### src/rtl/wb_pkg.sv
// Shared constants and types for the write-back port arbiter.
package wb_pkg;

    // Default register-file geometry.
    localparam int REG_AW = 5;
    localparam int REG_DW = 32;

    // One queued long-latency result. live drops to 0 when a younger
    // pipeline write to the same register makes this result stale.
    typedef struct packed {
        logic              live;
        logic [REG_AW-1:0] rd;
        logic [REG_DW-1:0] wd;
    } wb_entry_t;

    // Which source owns the write port in the current cycle.
    typedef enum logic [1:0] {
        SLOT_IDLE  = 2'd0,
        SLOT_FORCE = 2'd1,
        SLOT_PIPE  = 2'd2,
        SLOT_FIFO  = 2'd3
    } slot_e;

    // Build a fresh, live queue entry from an accepted long-latency result.
    function automatic wb_entry_t make_entry(input logic [REG_AW-1:0] rd,
                                             input logic [REG_DW-1:0] wd);
        wb_entry_t e;
        e.live = 1'b1;
        e.rd   = rd;
        e.wd   = wd;
        return e;
    endfunction

endpackage

### src/rtl/wb_fifo.sv
// Circular buffer of pending long-latency results with in-place WAW kill.
// Popped and never-written slots always hold live=0, so the pending mask can
// be built from every slot without tracking occupancy separately.
module wb_fifo
    import wb_pkg::*;
#(
    parameter int DEPTH = 4
) (
    input  logic                   clk,
    input  logic                   rst,
    input  logic                   push,
    input  wb_entry_t              push_entry,
    input  logic                   pop,
    input  logic                   kill_en,
    input  logic [REG_AW-1:0]      kill_rd,
    output wb_entry_t              head,
    output logic                   empty,
    output logic                   full,
    output logic [2**REG_AW-1:0]   pend_mask
);

    localparam int IW = $clog2(DEPTH);

    // Pointers carry one extra wrap bit to tell full from empty.
    logic [IW:0] wr_ptr;
    logic [IW:0] rd_ptr;
    wb_entry_t   mem [DEPTH];

    // Storage update: kill stale entries first, then pop and push.
    // A push lands after the kill loop, so an entry enqueued at the same
    // edge as a pipeline write to its register stays live (it is younger).
    always_ff @(posedge clk or posedge rst) begin
        if (rst) begin
            wr_ptr <= '0;
            rd_ptr <= '0;
            for (int i = 0; i < DEPTH; i++) begin
                mem[i] <= '0;
            end
        end else begin
            for (int i = 0; i < DEPTH; i++) begin
                if (kill_en && mem[i].live && (mem[i].rd == kill_rd)) begin
                    mem[i].live <= 1'b0;
                end
            end
            if (pop) begin
                mem[rd_ptr[IW-1:0]].live <= 1'b0;
                rd_ptr                   <= rd_ptr + 1'b1;
            end
            if (push) begin
                mem[wr_ptr[IW-1:0]] <= push_entry;
                wr_ptr              <= wr_ptr + 1'b1;
            end
        end
    end

    // Occupancy flags from the wrap-bit pointer pair.
    always_comb begin
        empty = (wr_ptr == rd_ptr);
        full  = (wr_ptr[IW] != rd_ptr[IW]) &&
                (wr_ptr[IW-1:0] == rd_ptr[IW-1:0]);
        head  = mem[rd_ptr[IW-1:0]];
    end

    // Pending-write mask from live entries; x0 is never reported.
    always_comb begin
        pend_mask = '0;
        for (int i = 0; i < DEPTH; i++) begin
            if (mem[i].live) begin
                pend_mask[mem[i].rd] = 1'b1;
            end
        end
        pend_mask[0] = 1'b0;
    end

endmodule

### src/rtl/wb_port_arbiter.sv
// Sole owner of the register-file write port. Single-cycle pipeline results
// take priority; queued long-latency results drain in order when the pipeline
// is idle, and the queue head is forced through after a bounded wait.
module wb_port_arbiter
    import wb_pkg::*;
#(
    parameter int ADDRESS_WIDTH = REG_AW,
    parameter int DATA_WIDTH    = REG_DW,
    parameter int DEPTH         = 4,
    parameter int STARVE_LIMIT  = 8
) (
    input  logic                          clk,
    input  logic                          rst,
    input  logic                          pipe_we,
    input  logic [ADDRESS_WIDTH-1:0]      pipe_rd,
    input  logic [DATA_WIDTH-1:0]         pipe_wd,
    output logic                          pipe_stall,
    input  logic                          lsu_valid,
    input  logic [ADDRESS_WIDTH-1:0]      lsu_rd,
    input  logic [DATA_WIDTH-1:0]         lsu_wd,
    output logic                          lsu_ready,
    output logic [2**ADDRESS_WIDTH-1:0]   pend_mask,
    output logic                          WE3,
    output logic [ADDRESS_WIDTH-1:0]      AD3,
    output logic [DATA_WIDTH-1:0]         WD3
);

    // Handshakes:
    //  LSU side is valid/ready: a result transfers at a rising edge where
    //  lsu_valid && lsu_ready; lsu_ready never depends on lsu_valid.
    //  Pipeline side has no ready: a write offered with pipe_we is consumed at
    //  the edge unless pipe_stall is high, in which case upstream holds it.

    localparam int SW = $clog2(STARVE_LIMIT + 1);
    localparam logic [SW-1:0] LIMIT = SW'(STARVE_LIMIT);

    wb_entry_t                 head;
    wb_entry_t                 push_entry;
    logic                      fifo_empty;
    logic                      fifo_full;
    logic                      push;
    logic                      pop;
    logic                      kill_en;
    logic [SW-1:0]             starve_cnt;
    slot_e                     slot;
    logic                      issue_we;
    logic [ADDRESS_WIDTH-1:0]  issue_rd;
    logic [DATA_WIDTH-1:0]     issue_wd;

    // Accept side: full is the pre-pop value, so a full queue refuses a push
    // even in a cycle where it also pops. Writes to x0 are taken and dropped.
    always_comb begin
        lsu_ready  = !fifo_full && !rst;
        push       = lsu_valid && lsu_ready && (lsu_rd != '0);
        push_entry = make_entry(lsu_rd, lsu_wd);
    end

    wb_fifo #(
        .DEPTH (DEPTH)
    ) u_fifo (
        .clk        (clk),
        .rst        (rst),
        .push       (push),
        .push_entry (push_entry),
        .pop        (pop),
        .kill_en    (kill_en),
        .kill_rd    (pipe_rd),
        .head       (head),
        .empty      (fifo_empty),
        .full       (fifo_full),
        .pend_mask  (pend_mask)
    );

    // Slot priority: starved queue head, then pipeline, then queue drain.
    always_comb begin
        slot = SLOT_IDLE;
        if ((starve_cnt == LIMIT) && head.live) begin
            slot = SLOT_FORCE;
        end else if (pipe_we && (pipe_rd != '0)) begin
            slot = SLOT_PIPE;
        end else if (!fifo_empty) begin
            slot = SLOT_FIFO;
        end
    end

    // Next write-port value for the selected slot; AD3/WD3 hold when idle.
    always_comb begin
        issue_we   = 1'b0;
        issue_rd   = AD3;
        issue_wd   = WD3;
        pop        = 1'b0;
        kill_en    = 1'b0;
        pipe_stall = 1'b0;
        case (slot)
            SLOT_FORCE: begin
                issue_we   = 1'b1;
                issue_rd   = head.rd;
                issue_wd   = head.wd;
                pop        = 1'b1;
                pipe_stall = 1'b1;
            end
            SLOT_PIPE: begin
                issue_we = 1'b1;
                issue_rd = pipe_rd;
                issue_wd = pipe_wd;
                kill_en  = 1'b1;
            end
            SLOT_FIFO: begin
                // A dead head is retired without touching the register file.
                pop      = 1'b1;
                issue_we = head.live;
                if (head.live) begin
                    issue_rd = head.rd;
                    issue_wd = head.wd;
                end
            end
            default: begin
                issue_we = 1'b0;
            end
        endcase
    end

    // Starve counter: counts cycles a live head loses to the pipeline,
    // cleared on any pop, saturating at the limit.
    always_ff @(posedge clk or posedge rst) begin
        if (rst) begin
            starve_cnt <= '0;
        end else if (pop) begin
            starve_cnt <= '0;
        end else if ((slot == SLOT_PIPE) && head.live && (starve_cnt != LIMIT)) begin
            starve_cnt <= starve_cnt + 1'b1;
        end
    end

    // Registered write port toward the register file.
    always_ff @(posedge clk or posedge rst) begin
        if (rst) begin
            WE3 <= 1'b0;
            AD3 <= '0;
            WD3 <= '0;
        end else begin
            WE3 <= issue_we;
            if (issue_we) begin
                AD3 <= issue_rd;
                WD3 <= issue_wd;
            end
        end
    end

endmodule

### config.mk
export PLATFORM = asap7
export DESIGN_NAME = wb_port_arbiter
export DESIGN_NICKNAME = d
export VERILOG_FILES = /design/src/rtl/wb_pkg.sv /design/src/rtl/wb_fifo.sv /design/src/rtl/wb_port_arbiter.sv
export SDC_FILE = /design/constraint.sdc
export NUM_CORES = 1
export LEC_CHECK = 0
export CORE_MARGIN = 2
export CORE_UTILIZATION = 50
export CORNER = WC
export DETAILED_ROUTE_END_ITERATION = 12
export DONT_BUFFER_PORTS = 1
export GPL_ROUTABILITY_DRIVEN = 0
export PLACE_DENSITY_LB_ADDON = 0.08
export SYNTH_ARGS = -nofsm -noshare
export SYNTH_HDL_FRONTEND = slang
export SYNTH_SLANG_ARGS = --single-unit
### constraint.sdc
# times in ps, capacitances in fF
create_clock -name clk -period 2260 [get_ports clk]
set_input_delay 452 -clock clk [delete_from_list [all_inputs] [get_ports clk]]
set_output_delay 452 -clock clk [all_outputs]
set_load 2 [all_outputs]
* After elaboration in Yosys (flattened, before gate mapping)
Index checks and enable logic that the tools add are counted.
Operators by class: add/subtract/negate cells 3, magnitude comparators 12, equal/unequal tests 13, muxes and demuxes 40, bitwise gates (word level) 5, reductions and logical operators 31
Operators with widths (number):
- $bwmux 152 | 2
- $mux 152 | 2
- $mux 32 | 5
- $demux 38 s2 | 2
- $mux 38 | 4
- $or 32x32->32 | 3
- $pmux 32 s3 | 1
- $bmux 38 s2 | 1
- $lt 5x6->1 const B | 4
- $logic_and 1x1->1 | 22
- $demux 1 s5 | 4
- $eq 5x5->1 | 4
- $ge 5x1->1 const B | 4
- $pmux 5 s3 | 1
- $mux 1 | 11
- $reduce_bool 5->1 | 2
- $mux 4 | 2
- $add 3x1->3 const B | 2
- $ge 3x3->1 const B | 2
- $lt 3x1->1 const B | 2
- $mux 2 | 3
- $not 2->3 | 2
- $mux 5 | 1
- $add 4x1->4 const B | 1
- 14 further kinds | 17
Word-level totals: register bits after elaboration 200, input port bits 78, output and inout port bits 72, logic and storage cells 122

* Longest topological paths before layout
Gate-level depths: netlist (run 1).
depth in word-level cells 15, gate-level depth with buffers 8, depth with buffers taken out 6

* By module
Synthesis (run 1) repeated with hierarchy kept, for this count alone.
Unflattened totals: cells, all modules 1274, area, all modules 172.992 um2
By module, submodules not included:
- wb_fifo | times used 1, cells each 984, area each 135.040 um2, sequential area each 59.895 um2
- wb_port_arbiter | times used 1, cells each 290, area each 37.952 um2, sequential area each 15.921 um2

* Least setup slack after synthesis (run 1)
Ideal clock, no wire load.
path kind input-to-output, start input port rst, end output port lsu_ready, arrival time 1583.4 ps, required time 1808.0 ps, slack 224.6 ps, stages 2, buffers on the path 0, cells stage by stage INVx1 AND2x2
Between the ends: cells in the longest elaborated chain, start to end 2
RTL lines:
- start: declaration | line wb_port_arbiter.sv:13 | input logic rst,
- $logic_not 1->1 (no source line)
- $logic_and 1x1->1 | line wb_port_arbiter.sv:53 | lsu_ready = !fifo_full && !rst;
- end: declaration | line wb_port_arbiter.sv:21 | output logic lsu_ready,
Every way passes these cells.

* Worst setup path after layout (run 1)
Same ends and word-level chain as after synthesis.

==> results of run 1 <==
-- kinds of logic after synthesis --
logic type             Yosys count  share of synthesized area [%]
AO/OA/AOI/OAI                  419                           30.6
AND/OR/NAND/NOR                380                           18.7
buffers and inverters          212                           7.46
flip-flops                     200                           40.5
XOR/XNOR                        31                           2.67
other                            2                         0.0467
-- power by group through the flow --
stage               logic [mW]  clock network, mW  registers (mW)
floorplan                0.231                  0           0.175
global placement         0.245                  0           0.183
detailed placement       0.246                  0           0.183
CTS                      0.247             0.0646           0.181
global route             0.260             0.0673           0.184
finish                   0.247             0.0639           0.181
-- path summary, 6_finish.rpt --
| kind | end | slack (ps) | cells after the start |
|---|---|---|---|
| worst max-delay path | lsu_ready | 1194 | 2 |
| worst min-delay path | starve_cnt[0] | 98 | 1 |
| worst max register to register | u_fifo.mem[10] | 1433 | 7 |
| worst min register to register | starve_cnt[0] | 98 | 1 |
| max in group asynchronous | u_fifo.mem[129] | 1552 | 3 |
| min in group asynchronous | WD3[11] | 320 | 1 |
-- final cells by class --
cell class	instances	area, µm²	area share, %
tie cells	201	8.79	4.43
clock inverters	12	1.71	0.860
inverters	113	5.09	2.56
multi-input cells	830	97.3	49.0
flip-flops and latches	200	75.8	38.2
well taps	142	4.14	2.09
repair buffers	19	1.59	0.801
clock buffers	20	3.95	1.99
-- flip-flops by register name, indices dropped and copies added (netlist names) --
register,count
u_fifo.mem,152
WE3,1
starve_cnt,4
u_fifo.wr_ptr,3
WD3,32
AD3,5
u_fifo.rd_ptr,3
-- through the flow --
step	util [%]	worst slack (ps)	total power, mW
floorplan	-	225	0.406
global placement	52.2	1200	0.427
detailed placement	52.2	1193	0.429
CTS	53.7	1200	0.493
global route	53.7	1181	0.511
finish	53.7	1194	0.492
-- synth_stat cells (5+ instances only) --
master,instances,area [µm²]
INVx1,110,4.81
NAND2x1,5,0.437
BUFx6f,8,1.17
BUFx3,27,2.36
NOR2x1,139,12.2
AND3x1,86,7.52
AO221x1,68,9.91
XOR2x2,12,1.92
AND4x1,39,3.98
AOI211x1,38,6.65
XNOR2x2,17,2.73
BUFx2,60,4.37
AO32x1,7,0.816
AO21x2,6,0.612
DFFASRHQNx1,200,75.8
AO21x1,152,13.3
AO211x2,77,18.0
OR3x1,5,0.437
AO22x1,25,3.28
OA21x2,40,4.08
AND2x2,94,8.22
-- placed cells by master, fill, tap and decap left out, drive strengths merged --
cell type  count
OA21          40
AND2          94
DFFASRHQN    200
AOI22          1
CKINVDC        2
TIELO          1
AND5           4
INV          123
AO32           7
NOR2         139
XNOR2         19
OR5            2
AO211         77
OR3            5
AO221         68
AND4          39
BUF           39
AOI21          1
NAND3          1
AND3          87
OA211          2
OR4            3
OAI21          2
AOI211        38
AO21         158
AO22          25
OR2            1
NAND2          5
TIEHI        200
XOR2          12
-- per-layer routing --
layer  GRT usage, %  vias to the layer above  routed length [µm]
M2             24.7                     7216                1840
M1                -                     4507                   -
M4             4.20                      104                 620
M6                0                        0                   0
M3             18.3                      936                2020
M7                0                        -                   0
M5             2.02                        0                 121
==> reports/qor.csv, run 1 <==
stage,metric,value,unit
cts,clk_path_buf_depth,2,
cts,htree_levels,4,
power_and_ir_drop,pwr-share-comb,50.3,%
die,die_h,23.3,µm
cts,cts_resized,0,
final_layout,final_area,198,µm²
critical_path,critPathSlowestCell,AND2x2,
power_and_ir_drop,intPower,0.292,mW
critical_path,critical-path-top-delay-family,simple AND/OR/NAND/NOR gates,
sta,whs,98.0,ps
die,rows,71,
final_layout,final_cells,1537,
critical_path,endpoint_kind,output pin,
power_and_ir_drop,p_sw_share,40.4,%
cts,clkTransAtPathRegs,28,ps
cts,insertion_delay,130,ps
die,pin_count,150,
final_layout,drive_gt1_share,22.4,%
die,die_x,23.3,µm
drt,drc,0,
power_and_ir_drop,power_switching,0.199,mW
drt,drtAntennaViolNets,0,
drt,vias,12800,
placed_design,dpl.hpwl,3060,µm
die,initial_utilization,50.6,%
drt,dr.pass1.iters,4,
drt,drtIter0Drc,505,
sta,slew_headroom,16.7,%
critical_path,arrival,614,ps
power_and_ir_drop,p_leak,1620,nW
critical_path,cp_max_fo,49,
synthesis,ys_types,37,
die,die-area,545,µm²
sta,drv_slew,0,
job,drv_cap,0,
sta,finalHoldViolCount,0,
sta,finalCriticalPeriod,1066,ps
synthesis,ys.flop_type,DFFASRHQNx1,
critical_path,cp.required,1808,ps
hold_path,hold_class,flip-flop to flip-flop,
critical_path,crit_start,rst,
grt,grt_max_degree,81,
synthesis,async_flop_share,100,%
die,coreArea,370,µm²
sta,finalCritPeriodShare,47.2,%
final_layout,nFillCells,1900,
power_and_ir_drop,p_clk_share,13.0,%
final_layout,nNetsFinal,1460,
sta,setup_tns,0,ps
final_layout,num_antenna_cells,0,
grt,grt_usage,10.0,%
critical_path,crit_chain,"INVx4, AND2x2",
critical_path,cpPeakStageDelay,67,ps
placed_design,portBuffers,0,
critical_path,crit_buf_inv,1,
cts,cts_num_sinks,200,
hold_path,min_from,starve_cnt[0],
cts,cts_hold_buf,0,
cts,cts_setup_buffers,0,
sta,setup_viol,0,
outcome,status,completed,
drt,avgRoutedWirePerCell,2.99,µm
cts,cts_tree,built,
cts,numCtsBuffers,17,
final_layout,area_growth,6.01,%
power_and_ir_drop,p_per_area,2480,nW/µm²
power_and_ir_drop,max-vdd-ir-drop,0.886,mV
critical_path,r2r-start,u_fifo.rd_ptr[0],
synthesis,synth_cells,1244,
grt,grt_overflow,0,
critical_path,critPathLaunchType,input pin,
power_and_ir_drop,seqPwrFrac,36.8,%
sta,clock_skew,9.21,ps
synthesis,ys_seq_elements,200,
drt,wl,4600,µm
placed_design,post_dp_cell_area,193,µm²
drt,avgViaCountPerCell,8.30,
grt,first_global_vias,10800,
placed_design,dpl.cell_count,1505,
sta,tightest_slew,266,ps
synthesis,syn_area,187,µm²
critical_path,path_class,input pin to output pin,
sta,rsz0062_at_grt,false,
synthesis,yosys_warnings,1,
sta,fmax,938,MHz
cts,cts_root_buf,BUFx4,
grt,grt_pass1_wl,6750,µm
synthesis,syn_area_per_cell,0.150,µm²
synthesis,seq_area_frac_synth,40.5,%
(Power assumes the default switching activity.)
==> run 2, diff against run 1 <==
ABC_AREA = 1   (was not set)
clock period = 1017 ps   (was 2260 ps; I/O delays follow)
==> reports/qor.csv, run 2 <==
stage,metric,value,unit
die,die_x,25.0,µm
synthesis,synthAdderAreaFrac,0,%
outcome,status,completed,
synthesis,yosys_warnings,1,
drt,dr.pass1.iters,3,
die,rows,77,
critical_path,r2r-start,u_fifo.rd_ptr[0],
die,coreArea,434,µm²
grt,grt_usage,9.74,%
grt,grt_pass1_wl,7580,µm
final_layout,area_growth,3.45,%
synthesis,synth_most_common_cell,NAND2x1,
cts,clk_path_buf_depth,2,
drt,drc,0,
critical_path,endpoint_kind,output pin,
die,pin_count,150,
synthesis,ys_seq_elements,200,
synthesis,synth_commonest_cells,"NAND2x1 (280), NOR2x1 (252), DFFASRHQNx1 (200)",
sta,setup_tns,0,ps
power_and_ir_drop,p_sw_share,48.0,%
synthesis,synth_xor_area_share,1.98,%
placed_design,dpl.hpwl,3630,µm
sta,whs,42.7,ps
power_and_ir_drop,intPower,0.606,mW
power_and_ir_drop,seqPwrFrac,32.3,%
critical_path,ff2ff_path_depth,8,
placed_design,dpl.cell_count,1874,
critical_path,critPathLaunchType,flip-flop,
cts,insertion_delay,133,ps
grt,grt_max_degree,85,
synthesis,syn_area_per_cell,0.133,µm²
sta,drv_slew,0,
final_layout,largest_reg_flops,152,
final_layout,nNetsFinal,1817,
final_layout,top_regs,"u_fifo.mem x152, WD3 x32, AD3 x5",
critical_path,reg2reg_setup_slack,326,ps
critical_path,timing.rr.end,WD3[5],
sta,setup_viol,0,
grt,grt_overflow,0,
synthesis,synth_top_cell_by_area,DFFASRHQNx1,
cts,clkTransAtPathRegs,27,ps
synthesis,ys.flop_type,DFFASRHQNx1,
drt,wl,5090,µm
placed_design,dp_slack,314,ps
sta,clock_skew,9.38,ps
synthesis,seq_area_frac_synth,34.5,%
cts,htree_levels,4,
final_layout,drive_gt1_share,7.94,%
placed_design,portBuffers,0,
drt,drtAntennaViolNets,0,
cts,numCtsBuffers,17,
synthesis,synth_area_leaders,"DFFASRHQNx1 (34%), NAND3x1 (14%), NAND2x1 (11%)",
die,initial_utilization,50.6,%
final_layout,final_common_cell,NAND2x1,
synthesis,synth_top_area_share,34.5,%
critical_path,path_class,flip-flop to output pin,
cts,cts_tree,built,
final_layout,largest_register,u_fifo.mem,
sta,rsz0062_at_grt,false,
sta,setup_ws,208,ps
drt,drtIter0Drc,305,
final_layout,final_cells,1905,
power_and_ir_drop,p_per_area,5130,nW/µm²
cts,cts_root_buf,BUFx4,
sta,slew_headroom,14.0,%
placed_design,post_dp_cell_area,222,µm²
final_layout,nFillCells,2392,
critical_path,cp.required,814,ps
synthesis,async_flop_share,100,%
sta,tightest_slew,275,ps
cts,cts_num_sinks,200,
cts,cts_resized,0,
sta,fmax,1240,MHz
synthesis,ys_types,31,
critical_path,arrival,605,ps
synthesis,syn_area,220,µm²
grt,first_global_vias,12300,
final_layout,final_core_util,52.4,%
sta,finalHoldViolCount,0,
synthesis,synth_compound_area_share,14.1,%
die,die-area,624,µm²
power_and_ir_drop,power_switching,0.561,mW
power_and_ir_drop,max-vdd-ir-drop,2.26,mV
job,drv_cap,0,
cts,cts_hold_buf,0,
drt,avgViaCountPerCell,7.53,
sta,finalCritPeriodShare,79.5,%
power_and_ir_drop,p_clk_share,12.3,%
hold_path,hold_class,input pin to async pin,
sta,finalCriticalPeriod,809,ps
power_and_ir_drop,p_leak,1850,nW
die,die_h,25.0,µm
final_layout,final_cell_mix,"NAND2x1 (280), NOR2x1 (252), DFFASRHQNx1 (200), TIEHIx1 (200), NAND3x1 (190)",
synthesis,synth_cells,1659,
drt,vias,14400,
power_and_ir_drop,pwr-share-comb,55.4,%
final_layout,num_antenna_cells,0,
final_layout,final_area,228,µm²
critical_path,cp_max_fo,38,
power_and_ir_drop,fin_total_pwr,1.17,mW
cts,cts_setup_buffers,0,
synthesis,synthSimpleGateAreaFrac,40.3,%
drt,avgRoutedWirePerCell,2.67,µm
synthesis,synth_comb_area_leader,simple AND/OR/NAND/NOR gates,
[run 2: changes by cell type after synthesis, sizes merged, moves of 59 or more]
cell | previous run | this run
AO211 | 77 | 0
BUF | 99 | 166
AO21 | 158 | 99
OAI21 | 2 | 123
AND3 | 87 | 8
AO221 | 68 | 0
NAND2 | 5 | 281
NAND3 | 1 | 190
AND2 | 94 | 5
NOR2 | 139 | 253
[run 2: how the worst max path moves through the flow]
stage,from,end,slack [ps],cells after the start
after detailed placement,rst,u_fifo.mem[96],314,7
final,u_fifo.rd_ptr[0],pipe_stall,208,5
after global placement,rst,u_fifo.mem[134],323,7
after global routing,u_fifo.rd_ptr[0],pipe_stall,184,5
after floorplan,rst,lsu_ready,135,3
after CTS,u_fifo.rd_ptr[0],pipe_stall,210,5
[run 2: layout make-up]
type / instances / area (µm²) / area share, %
Multi-Input combinational cell: 1151 / 124 / 54.5
Timing Repair Buffer: 28 / 2.78 / 1.22
Sequential cell: 200 / 75.8 / 33.3
Tie cell: 201 / 8.79 / 3.86
Tap cell: 154 / 4.49 / 1.97
Inverter: 140 / 6.44 / 2.83
Clock inverter: 7 / 0.671 / 0.295
Clock buffer: 24 / 4.61 / 2.02
[run 2: cells by family after synthesis]
logic type / after synthesis
AOI/OAI and AO/OA: 293
xor gates and xnor gates: 27
buffers and inverters: 306
DFF: 200
other: 2
and+or+nand+nor: 831
[run 2: worst max-delay path, cell delays in order, from the launching register on]
cell and delay, ps:
DFFASRHQNx1 120, BUFx2 121, NOR2x1 57, OAI21x1 40, AOI21x1 30, BUFx5 87
[run 2: layer usage]
layer	GRT usage, %	vias to the layer above	wire [µm]
M6	0	0	0
M4	3.14	106	533
M1	-	5254	-
M7	0	-	0
M2	25.0	8136	2120
M3	17.3	856	2250
M5	2.60	0	182
[run 2: power by group through the flow]
stage	clock, mW	sequential [mW]	combinational, mW
after floorplan	0	0.364	0.603
after global placement	0	0.381	0.645
after detailed placement	0	0.382	0.649
after CTS	0.146	0.378	0.651
after global routing	0.151	0.384	0.683
final	0.143	0.377	0.648
==> run 3, diff against run 2 <==
clock period = 670 ps   (was 1017 ps; I/O delays follow)
==> reports/qor.csv, run 3 (same netlist as run 2, synthesis figures left out) <==
stage,metric,value,unit
outcome,status,completed,
job,drv_cap,0,
sta,slew_headroom,23.1,%
die,pin_count,150,
die,die_h,25.0,µm
final_layout,nNetsFinal,1902,
final_layout,area_growth,7.07,%
drt,drtIter0Drc,340,
final_layout,final_cells,1991,
grt,grt_max_degree,75,
critical_path,critPathLaunchType,flip-flop,
critical_path,crit_start,u_fifo.mem[109],
cts,cts_root_buf,BUFx4,
drt,avgViaCountPerCell,7.34,
sta,fmax,1540,MHz
final_layout,final_area,235,µm²
sta,finalCritPeriodShare,97.2,%
critical_path,endpoint,pend_mask[8],
grt,grt_pass1_wl,7640,µm
drt,wl,5150,µm
drt,drtAntennaViolNets,0,
drt,dr.pass1.iters,4,
die,rows,77,
critical_path,timing.rr.end,WD3[16],
critical_path,arrival,517,ps
drt,drc,0,
final_layout,largest_register,u_fifo.mem,
sta,finalHoldViolCount,0,
critical_path,ff2ff_path_depth,9,
final_layout,nFillCells,2339,
grt,first_global_vias,12500,
drt,avgRoutedWirePerCell,2.58,µm
placed_design,dpl.hpwl,3640,µm
cts,htree_levels,4,
sta,finalCriticalPeriod,651,ps
critical_path,cp.required,536,ps
placed_design,portBuffers,0,
sta,clock_skew,9.62,ps
drt,vias,14600,
critical_path,path_class,flip-flop to output pin,
final_layout,num_antenna_cells,0,
critical_path,r2r-start,u_fifo.rd_ptr[1],
die,die-area,624,µm²
die,die_x,25.0,µm
cts,clk_path_buf_depth,2,
final_layout,final_common_cell,NAND2x1,
sta,tightest_slew,246,ps
power_and_ir_drop,max-vdd-ir-drop,3.34,mV
final_layout,drive_gt1_share,13.1,%
final_layout,top_regs,"u_fifo.mem x152, WD3 x32, AD3 x5",
sta,setup_viol,0,
final_layout,final_cell_mix,"NAND2x1 (280), NOR2x1 (252), DFFASRHQNx1 (200), TIEHIx1 (200), NAND3x1 (190)",
placed_design,dpl.cell_count,1892,
power_and_ir_drop,p_leak,1980,nW
cts,cts_tree,built,
sta,whs,25.8,ps
cts,clkTransAtPathRegs,28,ps
sta,rsz0062_at_grt,false,
grt,grt_overflow,0,
placed_design,post_dp_cell_area,224,µm²
critical_path,cp_max_fo,7,
critical_path,reg2reg_setup_slack,109,ps
grt,grt_usage,9.90,%
sta,drv_slew,0,
power_and_ir_drop,p_per_area,7640,nW/µm²
cts,cts_num_sinks,200,
final_layout,largest_reg_flops,152,
cts,numCtsBuffers,17,
die,initial_utilization,50.6,%
hold_path,min_from,pipe_wd[18],
sta,setup_tns,0,ps
cts,insertion_delay,139,ps
critical_path,endpoint_kind,output pin,
die,coreArea,434,µm²
hold_path,hold_class,input pin to flip-flop,
[run 3: cell types whose count changed in the layout (fill, tap and decap cells not counted), sizes merged]
cell,previous run,this run
CKINVDC,0,3
INV,147,148
BUF,52,134
[run 3: through the flow]
step                      utilization [%]  setup WS (ps)  total power, mW
after global placement               51.7            111             1.57
after CTS                            54.0           1.21             1.80
after detailed placement             51.7            110             1.57
after global routing                 54.2          0.204             1.87
after floorplan                         -           34.4             1.47
final                                54.2           18.9             1.80
[run 3: worst min-delay path by stage]
| stage | to | slack [ps] | cells past startpoint |
|---|---|---|---|
| finish | WD3[18] | 26 | 3 |
| global route | WD3[2] | 11 | 3 |
| global placement | starve_cnt[2] | 85 | 1 |
| detailed placement | starve_cnt[2] | 86 | 1 |
| floorplan | starve_cnt[2] | 81 | 1 |
| CTS | u_fifo.mem[14] | 0.3 | 2 |
[run 3: per-layer routing]
layer	GRT usage, %	wire (µm)	vias to the layer above
M1	-	-	5426
M2	25.4	2160	8217
M3	17.7	2290	858
M4	3.15	528	112
M5	2.60	164	2
M6	0	0	0
M7	0	0	-
[run 3: repair_timing]
item	in CTS	in global routing
endpoints found under the hold margin	175	15
setup endpoints to repair	1	27
resized for setup	1	17
setup buffers	0	4
hold buffers	59	4
[run 3: area by class of cell]
type / count / area (µm²) / area share (%)
repair buffers: 113 / 10.0 / 4.25
flip-flops and latches: 200 / 75.8 / 32.2
well taps: 154 / 4.49 / 1.91
tie cells: 201 / 8.79 / 3.73
inverters: 140 / 6.52 / 2.77
multi-input cells: 1151 / 124 / 52.7
clock inverters: 11 / 1.65 / 0.700
clock buffers: 21 / 4.13 / 1.75
[run 3: worst max-delay path, cell delays in order (launching register included)]
cell	delay, ps
DFFASRHQNx1	117
INVx1	52
OR3x1	93
NOR2x1	43
OR4x1	73
[run 3: report_power, final]
group	internal [mW]	switching (mW)	total [mW]
combinational	0.350	0.663	1.01
clock	0.108	0.108	0.215
sequential	0.472	0.0965	0.568
